===== config.mk =====
export PLATFORM = ihp-sg13g2
export DESIGN_NAME = hit_led_driver
export DESIGN_NICKNAME = d
export VERILOG_FILES = /design/src/rtl/hit_led_pkg.sv /design/src/rtl/hit_led_lane.sv /design/src/rtl/hit_led_driver.sv
export SDC_FILE = /design/constraint.sdc
export NUM_CORES = 1
export LEC_CHECK = 0
export ABC_CLOCK_PERIOD_IN_PS = 2100
export BUFFER_PORTS_ARGS = -buffer_cell sg13g2_buf_4
export CAP_MARGIN = 20
export CORE_MARGIN = 20
export CORE_UTILIZATION = 57
export DETAILED_ROUTE_END_ITERATION = 8
export PLACE_DENSITY = 0.79
export SLEW_MARGIN = 0
export SYNTH_ARGS = -nofsm -noshare
export SYNTH_HDL_FRONTEND = slang
export SYNTH_SLANG_ARGS = --single-unit
export TNS_END_PERCENT = 30

===== constraint.sdc =====
create_clock -name clk -period 2.1 [get_ports clk]
set_clock_uncertainty 0.2 [all_clocks]
set_input_delay 0.63 -clock clk [delete_from_list [all_inputs] [get_ports clk]]
set_output_delay 0.63 -clock clk [all_outputs]
set_load 0.02 [all_outputs]

===== src/rtl/hit_led_pkg.sv =====
// Shared definitions for the per-lane hit LED driver: lane state encoding,
// PWM width/duty limits and lane index constants.
package hit_led_pkg;

    typedef enum logic [1:0] {
        ST_IDLE = 2'd0,
        ST_HOLD = 2'd1,
        ST_FADE = 2'd2
    } lane_state_t;

    localparam int         PWM_W    = 8;
    localparam logic [7:0] DUTY_MAX = 8'd255;

    localparam int LANE_U = 0;
    localparam int LANE_L = 1;
    localparam int LANE_R = 2;
    localparam int LANE_D = 3;

endpackage


===== src/rtl/hit_led_lane.sv =====
// One LED lane: solid HOLD after a hit, then a stepped PWM fade back to IDLE.
// Any hit restarts the HOLD phase, taking priority over the lane's own timing.
module hit_led_lane
    import hit_led_pkg::*;
#(
    parameter int HOLD_CYCLES      = 10_000_000,
    parameter int FADE_STEP_CYCLES = 39_062,
    parameter int FADE_DEC         = 1
) (
    input  logic             clk,
    input  logic             rst,
    input  logic             i_hit,
    input  logic [PWM_W-1:0] i_pwm_cnt,
    output logic             o_led,
    output logic             o_busy
);

    localparam int HW = (HOLD_CYCLES > 1) ? $clog2(HOLD_CYCLES) : 1;
    localparam int SW = (FADE_STEP_CYCLES > 1) ? $clog2(FADE_STEP_CYCLES) : 1;

    localparam logic [HW-1:0]    HOLD_LAST = HW'(HOLD_CYCLES - 1);
    localparam logic [SW-1:0]    STEP_LAST = SW'(FADE_STEP_CYCLES - 1);
    localparam logic [PWM_W-1:0] DEC       = PWM_W'(FADE_DEC);

    lane_state_t      r_state, w_state_nxt;
    logic [HW-1:0]    r_hold_cnt, w_hold_nxt;
    logic [SW-1:0]    r_step_cnt, w_step_nxt;
    logic [PWM_W-1:0] r_duty, w_duty_nxt;
    logic             r_led, w_led_nxt;
    logic             r_busy, w_busy_nxt;

    // Floor-at-zero decrement; a zero result marks the end of the fade.
    function automatic logic [PWM_W-1:0] fade_dec(input logic [PWM_W-1:0] duty);
        return (duty <= DEC) ? '0 : duty - DEC;
    endfunction

    always_comb begin
        w_state_nxt = r_state;
        w_hold_nxt  = r_hold_cnt;
        w_step_nxt  = r_step_cnt;
        w_duty_nxt  = r_duty;
        if (i_hit) begin
            w_state_nxt = ST_HOLD;
            w_hold_nxt  = '0;
        end else begin
            case (r_state)
                ST_IDLE: ;
                ST_HOLD: begin
                    if (r_hold_cnt == HOLD_LAST) begin
                        w_state_nxt = ST_FADE;
                        w_duty_nxt  = DUTY_MAX;
                        w_step_nxt  = '0;
                    end else begin
                        w_hold_nxt = r_hold_cnt + 1'b1;
                    end
                end
                ST_FADE: begin
                    if (r_step_cnt == STEP_LAST) begin
                        w_step_nxt = '0;
                        w_duty_nxt = fade_dec(r_duty);
                        if (fade_dec(r_duty) == '0) begin
                            w_state_nxt = ST_IDLE;
                        end
                    end else begin
                        w_step_nxt = r_step_cnt + 1'b1;
                    end
                end
                default: w_state_nxt = ST_IDLE;
            endcase
        end

        // PWM compare uses the pre-edge counter, so led trails pwm_cnt by one cycle.
        case (w_state_nxt)
            ST_HOLD: w_led_nxt = 1'b1;
            ST_FADE: w_led_nxt = (i_pwm_cnt < w_duty_nxt);
            default: w_led_nxt = 1'b0;
        endcase
        w_busy_nxt = (w_state_nxt != ST_IDLE);
    end

    always_ff @(posedge clk) begin
        if (rst) begin
            r_state    <= ST_IDLE;
            r_hold_cnt <= '0;
            r_step_cnt <= '0;
            r_duty     <= '0;
            r_led      <= 1'b0;
            r_busy     <= 1'b0;
        end else begin
            r_state    <= w_state_nxt;
            r_hold_cnt <= w_hold_nxt;
            r_step_cnt <= w_step_nxt;
            r_duty     <= w_duty_nxt;
            r_led      <= w_led_nxt;
            r_busy     <= w_busy_nxt;
        end
    end

    assign o_led  = r_led;
    assign o_busy = r_busy;

endmodule


===== src/rtl/hit_led_driver.sv =====
// LED feedback driver for the play buttons: one shared free-running PWM
// counter feeding LANES independent hold-then-fade lanes.
module hit_led_driver
    import hit_led_pkg::*;
#(
    parameter int LANES            = 4,
    parameter int HOLD_CYCLES      = 10_000_000,
    parameter int FADE_STEP_CYCLES = 39_062,
    parameter int FADE_DEC         = 1
) (
    input  logic             clk,
    input  logic             rst,
    input  logic [LANES-1:0] hit,
    output logic [LANES-1:0] led,
    output logic [LANES-1:0] busy
);

    logic [PWM_W-1:0] r_pwm_cnt;

    always_ff @(posedge clk) begin
        if (rst) begin
            r_pwm_cnt <= '0;
        end else begin
            r_pwm_cnt <= r_pwm_cnt + 1'b1;
        end
    end

    for (genvar g = 0; g < LANES; g++) begin : g_lane
        hit_led_lane #(
            .HOLD_CYCLES     (HOLD_CYCLES),
            .FADE_STEP_CYCLES(FADE_STEP_CYCLES),
            .FADE_DEC        (FADE_DEC)
        ) u_lane (
            .clk      (clk),
            .rst      (rst),
            .i_hit    (hit[g]),
            .i_pwm_cnt(r_pwm_cnt),
            .o_led    (led[g]),
            .o_busy   (busy[g])
        );
    end

endmodule


# ---- After elaboration in Yosys (flattened, before gate mapping)
# Index checks and enable logic that the tools add are counted.
dict set report totals {
  register_bits 216
  latchBits 0
  ram_bits 0
  mem_bits_ro 0
  in_bits 6
  out_inout_bits 8
  wordCells 166
  mem_count 0
}
dict set report op_classes {
  n_addsub 13
  multipliers 0
  div 0
  n_lt_le_gt_ge 8
  eq_ne 28
  shift 0
  mux 56
  n_bitwise 8
  n_reduce_logical 28
}
# cell n
set ops {}
lappend ops {{two-way mux 16 bit} 8}
lappend ops {{two-way mux 8 bit} 16}
lappend ops {{case mux 16 bit (2 select lines)} 4}
lappend ops {{adder 24 x 1 -> 24 bit, second input constant} 4}
lappend ops {{== test 24 bit, second input constant} 4}
lappend ops {{adder 16 x 1 -> 16 bit, second input constant} 4}
lappend ops {{== test 16 bit, second input constant} 4}
lappend ops {{case mux 8 bit (2 select lines)} 4}
lappend ops {{<= comparator 8 x 1 -> 1 bit, second input constant} 4}
lappend ops {{zero test 8 bit} 4}
lappend ops {{< comparator 8 bit} 4}
lappend ops {{two-way mux 2 bit} 16}
lappend ops {{subtractor 8 x 1 -> 8 bit, second input constant} 4}
lappend ops {{case mux 2 bit (3 select lines)} 4}
lappend ops {{== test 2 x 1 -> 1 bit, second input constant} 8}
lappend ops {{== test 2 bit, second input constant} 8}
lappend ops {{nonzero test 2 bit} 8}
lappend ops {{AND reduction 3 bit} 4}
lappend ops {{adder 8 x 1 -> 8 bit, second input constant} 1}
lappend ops {{zero test 2 bit} 4}
lappend ops {{!= test 2 x 1 -> 1 bit, second input constant} 4}
lappend ops {{NOT 1 bit} 8}
lappend ops {{case mux 1 bit (2 select lines)} 4}
lappend ops {{AND reduction 2 bit} 4}
lappend ops {{OR reduction 2 bit} 4}

# ---- Longest topological paths before layout
# Gate-level depths: netlist of the first run.
dict set report logic_depth {
  ltp_word 9
  ltp_mapped 14
  ltp_nobuf 10
}

# ---- Modules after synthesis
# A second synthesis of the first run with hierarchy kept.
dict set report hier_totals {
  cells_unflattened 1367
  hier_area_um2 21736.0
}
# module n_inst cells_each area_each_um2 seq_area_each_um2
set modules_own_cells {}
lappend modules_own_cells {{hit_led_lane at g_lane[0].u_lane ...} 3 338 5303.3 2547.4}
lappend modules_own_cells {{hit_led_lane at g_lane[3].u_lane} 1 319 5176.4 2547.4}
lappend modules_own_cells {hit_led_driver 1 34 649.6 391.9}

# ---- Worst setup path after synthesis of the first run
# Ideal clock, no wire load.
dict set report synth_timing {
  path_kind {in2reg}
  from {input hit[2]}
  to {register g_lane[2].u_lane.r_step_cnt[15]}
  setup_time_ns 0.121
  arrival_time_ns 1.982
  setup_slack_ns -0.203
  cell_stages 11
  path_buffers 2
  cell_sequence {buf_1 inv_1 o21ai_1 a21oi_2 and4_1 buf_1 nand4_1 nor4_2 nand3_1 xor2_1 nor2_1}
}
dict set report synth_via {
  elab_chain_len 2
}
# element line
set synth_lines {}
lappend synth_lines {{from (decl)} hit_led_driver.sv:13} ;# input logic [LANES-1:0] hit,
lappend synth_lines {{NOT 1 bit (no line)} --}
lappend synth_lines {{AND reduction 3 bit (no line)} --}
lappend synth_lines {{to (signal assigned)} hit_led_lane.sv:92} ;# r_step_cnt <= w_step_nxt;
lappend synth_lines {{to (decl)} hit_led_lane.sv:27} ;# logic [SW-1:0] r_step_cnt, w_step_nxt;
# Every way passes these cells.
# A chain may end at the register's enable or synchronous reset.

# ---- Final worst setup path of the first run
dict set report layout_timing {
  from {register g_lane[0].u_lane.r_hold_cnt[23]}
  to {register g_lane[0].u_lane.r_step_cnt[13]}
}
dict set report layout_via {
  elab_chain_len 3
}
# element line
set layout_lines {}
lappend layout_lines {{from (decl)} hit_led_lane.sv:26} ;# logic [HW-1:0] r_hold_cnt, w_hold_nxt;
lappend layout_lines {{from (signal assigned)} hit_led_lane.sv:91} ;# r_hold_cnt <= w_hold_nxt;
lappend layout_lines {{== test 24 bit} hit_led_lane.sv:49} ;# if (r_hold_cnt == HOLD_LAST) begin
lappend layout_lines {{!= test 2 x 1 -> 1 bit (no line)} --}
lappend layout_lines {{AND reduction 3 bit (no line)} --}
lappend layout_lines {{to (signal assigned)} hit_led_lane.sv:92}
lappend layout_lines {{to (decl)} hit_led_lane.sv:27}
# Every way passes these cells.

==> run metrics, run 1 <==
crit path DAT 2070 ps; reg2reg start g_lane[0].u_lane.r_hold_cnt[23]$_SDFFE_PP0P_; Die X 236 microns; DP Wirelength 26500 microns; pre-CTS setup slack -124 ps; CTS Sinks 216; drt drc 0; Synth top cells by count nor2_1, dfrbpq_1, nand2_1, buf_1; CP Launch Type flip-flop; Setup CP Type flip-flop to flip-flop; vias in the first global route just over 10000; layout cell share with drive strength beyond 1 0.0764; Peak VDD IR slightly above 9 mV; Mapped Cells 1401; htree depth 2; Max Slew Vio Count 0; post-layout util 0.695; CP Max Fanout 3; antenna-violating nets left 0; fin crit share 0.994; worst hold margin approximately 110 ps; post-synth top area cell dfrbpq_1; Synth Register Bits 216; CTS tree built; top post-synthesis cells by area dfrbpq_1, nor2_1, xnor2_1; All-Layer GR Usage 0.0832; CP Depth 12; Vias/cell roughly 5.7; Final #Nets 1786; RSZ-0062 raised after global routing true; DR pass1 iterations 4; most frequent cell after synthesis nor2_1; Antenna diodes 0; WL Metal4 approximately 1300 microns; CP endpoint g_lane[0].u_lane.r_step_cnt[13]$_SDFFE_PP0P_; Max stage delay cell, worst path nor4_2; Tightest Pin Transition 384 ps; height of the die 236 microns; later-pin clock latency in the skew report ~300 ps; Reg clk slew, reported paths 30 ps; CP Buf/Inv Count 3; CP top delay family simple AND/OR/NAND/NOR gates; Port Buffers 13; Worst R2R Setup Slack 10 ps; synthesis warning total 1; Non-Filler Instances 1779; Synth cell types 33; Core Region ~38000 sq um; Pleak 844 nW; first-pass GRT wire length 58200 microns; crit-path cells nor2b_2, nand4_1, nor4_2, o21ai_1, nor4_2, nand4_1, buf_2, nor3_2, buf_1, buf_1, xnor2_1, nor2_1; number of max-cap violations 0; slew margin rel. 0.847; CTS Root Cell buf_8; part of the Yosys area used for sequential elements 0.483; Avg Synthesized Cell Area 15.6 sq um; Die ar. 55700 sq um; ys flop type dfrbpq_1; Tot Pwr 9.06 mW; initial antenna violation count 0; PwrDens 346 nW/um^2; CP required 2090 ps; Post-DP Area 24300 sq um; post-route cell area roughly 26000 sq um; IO Pins 14; largest net degree at the start of global routing 9; via count slightly above 10000; FMAX 0.479 GHz; endpoint type of the worst setup path flip-flop; final count of negative-setup-slack endpoints 0; Metal3 wire length 14700 microns; PnR worst setup slack 13.6 ps; initial DRC count 520; fin crit period roughly 2100 ps; Post-Place Cells 1712; max incr delay on CP 220 ps; GRT Residual Overflow 0; Post-Route WL 35800 microns; CP startpoint g_lane[0].u_lane.r_hold_cnt[23]$_SDFFE_PP0P_; Hold Path Class flip-flop to flip-flop; wl on Metal2 around 20000 microns; total CTS buffers 32; Crit Reg-Reg Endpoint g_lane[0].u_lane.r_step_cnt[13]$_SDFFE_PP0P_; Final TNS setup 0 ps; Area Growth Syn to Fin 19.6%; Avg WL per Cell 20.1 microns; Starting Density 0.581; Final Hold Viols 0; max-fanout violation count 0; row cnt a little over 50; tap cells 0; gpl congestion 0.480; deepest clock path buffer count 3; Worst Reg2Reg Path Length in Cells 12; Synth Cell Area 21900 sq um; status finished, final reports clean; share of the synthesized area in the top cell type 0.483
==> where the power goes <==
| part | internal [mW] | total, mW | switching, mW |
|---|---|---|---|
| Clock | 2.10 | 3.24 | 1.14 |
| Combinational | 0.0596 | 0.210 | 0.151 |
| Sequential | 5.60 | 5.61 | 0.0102 |
==> state kept, by name, summed over array words and instances (netlist names) <==
signal and flops:
g_lane.u_lane.o_led 4, g_lane.u_lane.r_duty 32, g_lane.u_lane.r_step_cnt 64, g_lane.u_lane.o_busy 4, r_pwm_cnt 8, g_lane.u_lane.r_hold_cnt 96
g_lane.u_lane.r_state 8
==> layout make-up <==
cell class,instances,area (sq um)
clock buffer,33,1390
fill,1786,11500
inverter,39,230
multi-input combinational,1057,10700
sequential,216,10600
tie,216,1570
timing repair buffer,218,1740
==> tightest hold or removal path: cells and delay by family, from the launching register on <==
kind,cells,cell delay (ps)
DFF,1,190
AOI/OAI and AO/OA,1,50
and+or+nand+nor,1,40
==> per-layer routing <==
metal   up-vias  GRT usage  share of wire
Metal1     5418          -              -
Metal4        2   0.000316          0.035
Metal2     4450      0.214           0.56
Metal5        -          0       0.000084
Metal3      276      0.128           0.41
==> logic make-up after synthesis <==
| kind of cell | after synthesis | synth area share |
|---|---|---|
| AO/OA/AOI/OAI | 126 | 0.0597 |
| buffers and inverters | 127 | 0.0400 |
| multiplexers | 1 | 0.000829 |
| AND/OR/NAND/NOR | 776 | 0.314 |
| flip-flops | 216 | 0.483 |
| XOR/XNOR | 154 | 0.102 |
| other | 1 | 0.000332 |
==> layout by cell type (no fill, tap or decap), drive strengths merged <==
| master | n |
|---|---|
| a21o | 14 |
| a21oi | 40 |
| a221oi | 14 |
| a22oi | 11 |
| and2 | 44 |
| and3 | 13 |
| and4 | 23 |
| buf | 251 |
| dfrbpq | 216 |
| inv | 39 |
| mux2 | 1 |
| nand2 | 118 |
| nand2b | 31 |
| nand3 | 59 |
| nand3b | 6 |
| nand4 | 50 |
| nor2 | 273 |
| nor2b | 37 |
| nor3 | 44 |
| nor4 | 36 |
| o21ai | 47 |
| or2 | 18 |
| or3 | 9 |
| or4 | 15 |
| tiehi | 216 |
| xnor2 | 77 |
| xor2 | 77 |
==> how the worst min path moves through the flow <==
stage	start	endpoint	slack [ps]	cells past startpoint
after detailed placement	g_lane[0].u_lane.r_step_cnt[14]$_SDFFE_PP0P_	g_lane[0].u_lane.r_step_cnt[14]$_SDFFE_PP0P_	120	2
after global placement	g_lane[0].u_lane.r_hold_cnt[6]$_SDFFE_PP0P_	g_lane[0].u_lane.r_hold_cnt[6]$_SDFFE_PP0P_	110	2
final	g_lane[0].u_lane.r_hold_cnt[6]$_SDFFE_PP0P_	g_lane[0].u_lane.r_hold_cnt[6]$_SDFFE_PP0P_	110	2
after floorplan	g_lane[0].u_lane.r_hold_cnt[6]$_SDFFE_PP0P_	g_lane[0].u_lane.r_hold_cnt[6]$_SDFFE_PP0P_	80	2
after global routing	g_lane[0].u_lane.r_hold_cnt[6]$_SDFFE_PP0P_	g_lane[0].u_lane.r_hold_cnt[6]$_SDFFE_PP0P_	140	2
after CTS	g_lane[3].u_lane.r_hold_cnt[6]$_SDFFE_PP0P_	g_lane[3].u_lane.r_hold_cnt[6]$_SDFFE_PP0P_	130	2
==> what timing repair did <==
| action | in CTS | in global routing |
|---|---|---|
| gates cloned | 0 | 0 |
| endpoints found under the setup margin | 9 | 44 |
| hold buffers | 0 | 0 |
| gates resized for setup | 4 | 54 |
| pin swaps | 1 | 70 |
| setup buffers | 0 | 34 |
No activity file was read; power rests on OpenSTA's default activity.
==> run 2: changes to the inputs <==
CORE_UTILIZATION = 58   (was 57)
CTS_BUF_LIST = sg13g2_buf_8   (was unset)
HOLD_SLACK_MARGIN = 0.05   (was unset)
PLACE_DENSITY = 0.8   (was 0.79)
==> run metrics, run 2 (same netlist as run 1, synthesis figures left out) <==
drt drc 0; htree depth 2; Hold Path Class flip-flop to flip-flop; Avg WL per Cell 19.9 microns; worst hold margin 114 ps; DP Wirelength about 27000 microns; PnR worst setup slack 57.8 ps; CTS Root Cell buf_8; max reg flops 96; Psw 1.15 mW; Pint just under 7 mW; DR pass1 iterations 4; Sequential Power Share 0.704; Pleak 805 nW; CP Max Fanout 5; vias in the first global route 10000; Area Growth Syn to Fin 17.3%; biggest regs g_lane.u_lane.r_hold_cnt (96), g_lane.u_lane.r_step_cnt (64), g_lane.u_lane.r_duty (32); clock power share 0.269; fin crit share 0.972; Starting Density 0.597; FF/Latch Area 10600 sq um; multi-input logic area 10700 sq um; Final #Nets 1791; antenna-violating nets left 0; CTS tree built; most common cell after layout, fill and taps aside nor2_1; Setup CP Type flip-flop to flip-flop; tap cells 0; Core Region 36700 sq um; IO Pins 14; crit path DAT roughly 2000 ps; All-Layer GR Usage 0.0841; layout cell share with drive strength beyond 1 0.0802; initial DRC count 492; first-pass GRT wire length 58200 microns; row cnt 50; via count 10200; deepest clock path buffer count 3; later-pin clock latency in the skew report between 200 and 300 ps; fin crit period 2040 ps; Max Slew Vio Count 0; CP required 2050 ps; Post-Route WL 35500 microns; total CTS buffers 32; Port Buffers 13; PwrDens roughly 310 nW/um^2; Tightest Pin Transition between 300 and 400 ps; wl on Metal2 19700 microns; slew margin rel. 0.848; Die X 234 microns; height of the die 234 microns; initial antenna violation count 0; Die ar. 54900 sq um; RSZ-0062 raised after global routing true; status finished, final reports clean; final count of negative-setup-slack endpoints 0; Metal3 wire length 14500 microns; Vias/cell 5.70; Reg clk slew, reported paths 30 ps; combinational share of power 0.027; max-fanout violation count 0; Final Hold Viols 0; CTS Sinks 216; Top reg by flops g_lane.u_lane.r_hold_cnt; number of max-cap violations 0; pre-CTS setup slack -144 ps; Peak VDD IR 6.67 mV; GRT Residual Overflow 0; gpl congestion approximately 0.47; commonest non-fill, non-tap cells in the layout nor2_1, tiehi, dfrbpq_1; Antenna diodes 0; endpoint type of the worst setup path flip-flop; Tot Pwr 7.96 mW; largest net degree at the start of global routing 9; Sw Share 0.145; FMAX between 0.4 and 0.5 GHz; WL Metal4 1270 microns; CP Launch Type flip-flop; fill count about 1700; CTS Hold Bufs 0
## run 2: cell types whose count changed in the layout (fill, tap and decap cells not counted), sizes merged
cell	before	now
buf	251	256
## run 2: worst max-delay path, stage by stage, from the launching register on
cell and delay, ps:
dfrbpq_1 220, nand2b_1 130, nor4_2 210, buf_2 150, nand2_1 90, buf_2 110, o21ai_1 100, a22oi_1 100
a221oi_1 160, buf_2 120, nand4_1 120, nand4_1 110, o21ai_1 60, nand3b_1 40
## run 2: path summary, 6_finish.rpt
check,endpoint,from,cells after the start,slack (ps)
setup / recovery,g_lane[3].u_lane.o_led$_SDFF_PP0_,g_lane[3].u_lane.r_step_cnt[3]$_SDFFE_PP0P_,13,60
hold / removal,g_lane[0].u_lane.r_hold_cnt[6]$_SDFFE_PP0P_,g_lane[0].u_lane.r_hold_cnt[6]$_SDFFE_PP0P_,2,110
setup reg to reg,g_lane[3].u_lane.o_led$_SDFF_PP0_,g_lane[3].u_lane.r_step_cnt[3]$_SDFFE_PP0P_,13,60
hold reg to reg,g_lane[0].u_lane.r_hold_cnt[6]$_SDFFE_PP0P_,g_lane[0].u_lane.r_hold_cnt[6]$_SDFFE_PP0P_,2,110
## run 2: final cells by class
| cell class | count | share of cell area |
|---|---|---|
| multi-input cells | 1057 | 0.416 |
| flip-flops and latches | 216 | 0.414 |
| repair buffers | 223 | 0.0695 |
| tie cells | 216 | 0.0611 |
| clock buffers | 33 | 0.0303 |
| inverters | 39 | 0.00898 |
## run 2: metrics by stage
step / utilization / cells / setup TNS, ps / area (sq um)
final: 0.700 / 1784 / 0 / 25700
after global routing: 0.700 / 1784 / -321 / 25700
after CTS: 0.686 / 1753 / -5.72 / 25100
after detailed placement: 0.664 / 1720 / -913 / 24300
after global placement: 0.664 / 1720 / -237 / 24300
after floorplan: - / 1616 / -282 / 23500
## run 2: per-layer routing
metal | up-vias | share of wire | track usage
Metal5 | - | 0.00023 | 0
Metal4 | 2 | 0.036 | 0.00208
Metal3 | 267 | 0.41 | 0.127
Metal2 | 4470 | 0.56 | 0.218
Metal1 | 5437 | - | -
## run 2: repair_timing
action,4_1_cts,5_1_grt
pin swaps,1,62
setup endpoints to repair,5,39
resized for setup,2,67
setup buffers,0,31
gates cloned,0,0
## run 2: power groups by stage
stage,Clock [mW],Sequential [mW],Combinational [mW]
floorplan,0,5.65,0.147
global placement,0,5.65,0.202
detailed placement,0,5.65,0.205
CTS,2.18,5.60,0.206
global route,2.31,5.60,0.242
finish,2.14,5.60,0.214
==> run 3: changes to the inputs <==
SYNTH_HIERARCHICAL = 1   (was unset)
==> run metrics, run 3 <==
initial antenna violation count 0; synthesis warning total 7; worst hold margin 105 ps; Vias/cell 5.72; Post-DP Area 24000 sq um; commonest non-fill, non-tap cells in the layout nor2_1, dfrbpq_1, tiehi; CP Launch Type flip-flop; via count 9742; tap cells 0; CTS Root Cell buf_8; Crit Reg-Reg Endpoint g_lane[3].u_lane/o_led$_SDFF_PP0_; Tightest Pin Transition 368 ps; FMAX 0.502 GHz; CP Depth 10; drt drc 0; vias in the first global route 9735; Starting Density 0.596; Port Buffers 13; max reg flops 96; CTS tree built; Metal3 wire length roughly 14000 microns; post-route cell area 24900 sq um; Mapped Cells 1367; Worst R2R Setup Slack between 100 and 150 ps; Die X around 230 microns; WHS Endpoint g_lane[0].u_lane/r_hold_cnt[7]$_SDFFE_PP0P_; All-Layer GR Usage 0.0811; PwrDens 319 nW/um^2; Post-Route WL 33600 microns; endpoint type of the worst setup path flip-flop; Worst Reg2Reg Path Length in Cells 10; Synth Register Bits 216; Synth Cell Area approximately 22000 sq um; largest family of logic cells by synthesized area simple AND/OR/NAND/NOR gates; WL Metal4 between 700 and 800 microns; Peak VDD IR about 8.5 mV; cell mode on critical path o21ai_1; antenna-violating nets left 0; max-fanout violation count 0; Final #Nets 1709; CP required 2060 ps; wl on Metal2 19300 microns; RSZ-0062 raised after global routing true; slew margin rel. 0.853; PnR worst setup slack 106 ps; part of the Yosys area used for sequential elements 0.487; DR pass1 iterations 4; CTS Sinks 216; biggest regs g_lane.u_lane/r_hold_cnt (96), g_lane.u_lane/r_step_cnt (64), g_lane.u_lane/r_duty (32); CP top delay family simple AND/OR/NAND/NOR gates; Setup CP Type flip-flop to flip-flop; CP startpoint g_lane[3].u_lane/r_step_cnt[9]$_SDFFE_PP0P_; Hold Path Class flip-flop to flip-flop; total CTS buffers 32; Synth top cells by count nor2_1, dfrbpq_1, nand2_1, xor2_1, o21ai_1; fin crit period 1990 ps; top post-synthesis cells by area dfrbpq_1, nor2_1, xor2_1; initial DRC count 529; max incr delay on CP approximately 270 ps; mux contribution to synthesized area 0.00584; Worst Hold Depth 2; Antenna diodes 0; Synth cell types 36; Max Slew Vio Count 0; most common cell after layout, fill and taps aside nor2_1; later-pin clock latency in the skew report 270 ps; Avg WL per Cell 19.7 microns; layout cell share with drive strength beyond 1 0.0535; post-synthesis compound-gate area fraction 0.0805; CP Buf/Inv Count 1; most frequent cell after synthesis nor2_1; first-pass GRT wire length 55900 microns; number of max-cap violations 0; reg2reg start g_lane[3].u_lane/r_step_cnt[9]$_SDFFE_PP0P_; Die ar. 54600 sq um; crit path DAT roughly 2000 ps; status finished, final reports clean; fin crit share 0.949; final count of negative-setup-slack endpoints 0; largest net degree at the start of global routing 9; height of the die 234 microns; post-synth top area cell dfrbpq_1; Pleak 821 nW; Avg Synthesized Cell Area around 16 sq um; DP Wirelength 25800 microns; gpl congestion 0.466; Area Growth Syn to Fin 14.4%; pre-CTS setup slack -12.5 ps; share of the synthesized area in the top cell type 0.487; CP Max Fanout 5; IO Pins 14; deepest clock path buffer count 3; Final Hold Viols 0; hold path startpoint g_lane[0].u_lane/r_hold_cnt[7]$_SDFFE_PP0P_; simple-gate area share of the yosys netlist 0.304; Core Region between 30000 and 40000 sq um; row cnt 50; crit-path cells nor4_2, and4_1, nand3_1, buf_1, or2_2, a221oi_1, o21ai_1, a21oi_1, o21ai_1, a21o_1; htree depth 2; Max stage delay cell, worst path a221oi_1; GRT Residual Overflow 0; Non-Filler Instances between 1500 and 2000; Post-Place Cells 1664; ys flop type dfrbpq_1; XOR/XNOR Fraction of Synth Area 0.0975; Top reg by flops g_lane.u_lane/r_hold_cnt; Reg clk slew, reported paths 30 ps
## run 3: changes by cell type after synthesis, sizes merged, moves of 7 or more
cell    change
a21oi      +32
a221oi      -8
and2       -25
and4       -10
buf        -59
inv        +11
nand2      -22
nor3       -12
o21ai      +33
or2         +8
or3         +7
xnor2      -14
## run 3: per-layer routing
layer | share of wire | track usage | vias to the layer above
Metal5 | 0 | 0 | -
Metal4 | 0.024 | 0.000641 | 0
Metal3 | 0.40 | 0.122 | 192
Metal2 | 0.57 | 0.212 | 4235
Metal1 | - | - | 5315
## run 3: worst max path at each step
stage,to,slack (ps)
floorplan,g_lane[3].u_lane/o_led$_SDFF_PP0_,1
global placement,g_lane[3].u_lane/o_led$_SDFF_PP0_,30
detailed placement,g_lane[3].u_lane/o_led$_SDFF_PP0_,-10
CTS,g_lane[1].u_lane/o_led$_SDFF_PP0_,70
global route,g_lane[1].u_lane/o_led$_SDFF_PP0_,-50
finish,g_lane[3].u_lane/o_led$_SDFF_PP0_,110
## run 3: report_power, final
group	total [mW]	internal [mW]	switching [mW]
clock	2.12	1.16	0.962
sequential	5.60	5.59	0.0150
combinational	0.203	0.0547	0.148
## run 3: layout make-up
| type | instances | area [sq um] |
|---|---|---|
| clock buffer | 33 | 778 |
| fill | 1775 | 11600 |
| inverter | 50 | 272 |
| multi-input combinational | 1067 | 10700 |
| sequential | 216 | 10600 |
| tie | 216 | 1570 |
| timing repair buffer | 120 | 994 |
## run 3: logic make-up after synthesis
kind of cell / count (synthesis)
simple gates: 732
mux: 7
other cells: 5
flops: 216
buf+inv: 79
xor+xnor: 146
compound gates: 182
## run 3: tightest hold or removal path: cells and delay by family (launching register included)
family	cells	cell delay (ps)
compound gates	1	50
simple gates	1	40
flops	1	180
## run 3: timing repair
action                     in CTS  in global routing
setup buffers                   0                  5
hold buffers                    0                  0
resized for setup               0                  8
setup endpoints to repair       0                  7
## run 3: through the flow
step	total power, mW	utilization	setup TNS (ps)
finish	7.93	0.682	0
global route	8.15	0.682	-75.6
CTS	7.97	0.679	0
detailed placement	5.86	0.658	-12.5
global placement	5.85	0.658	0
floorplan	5.79	-	0
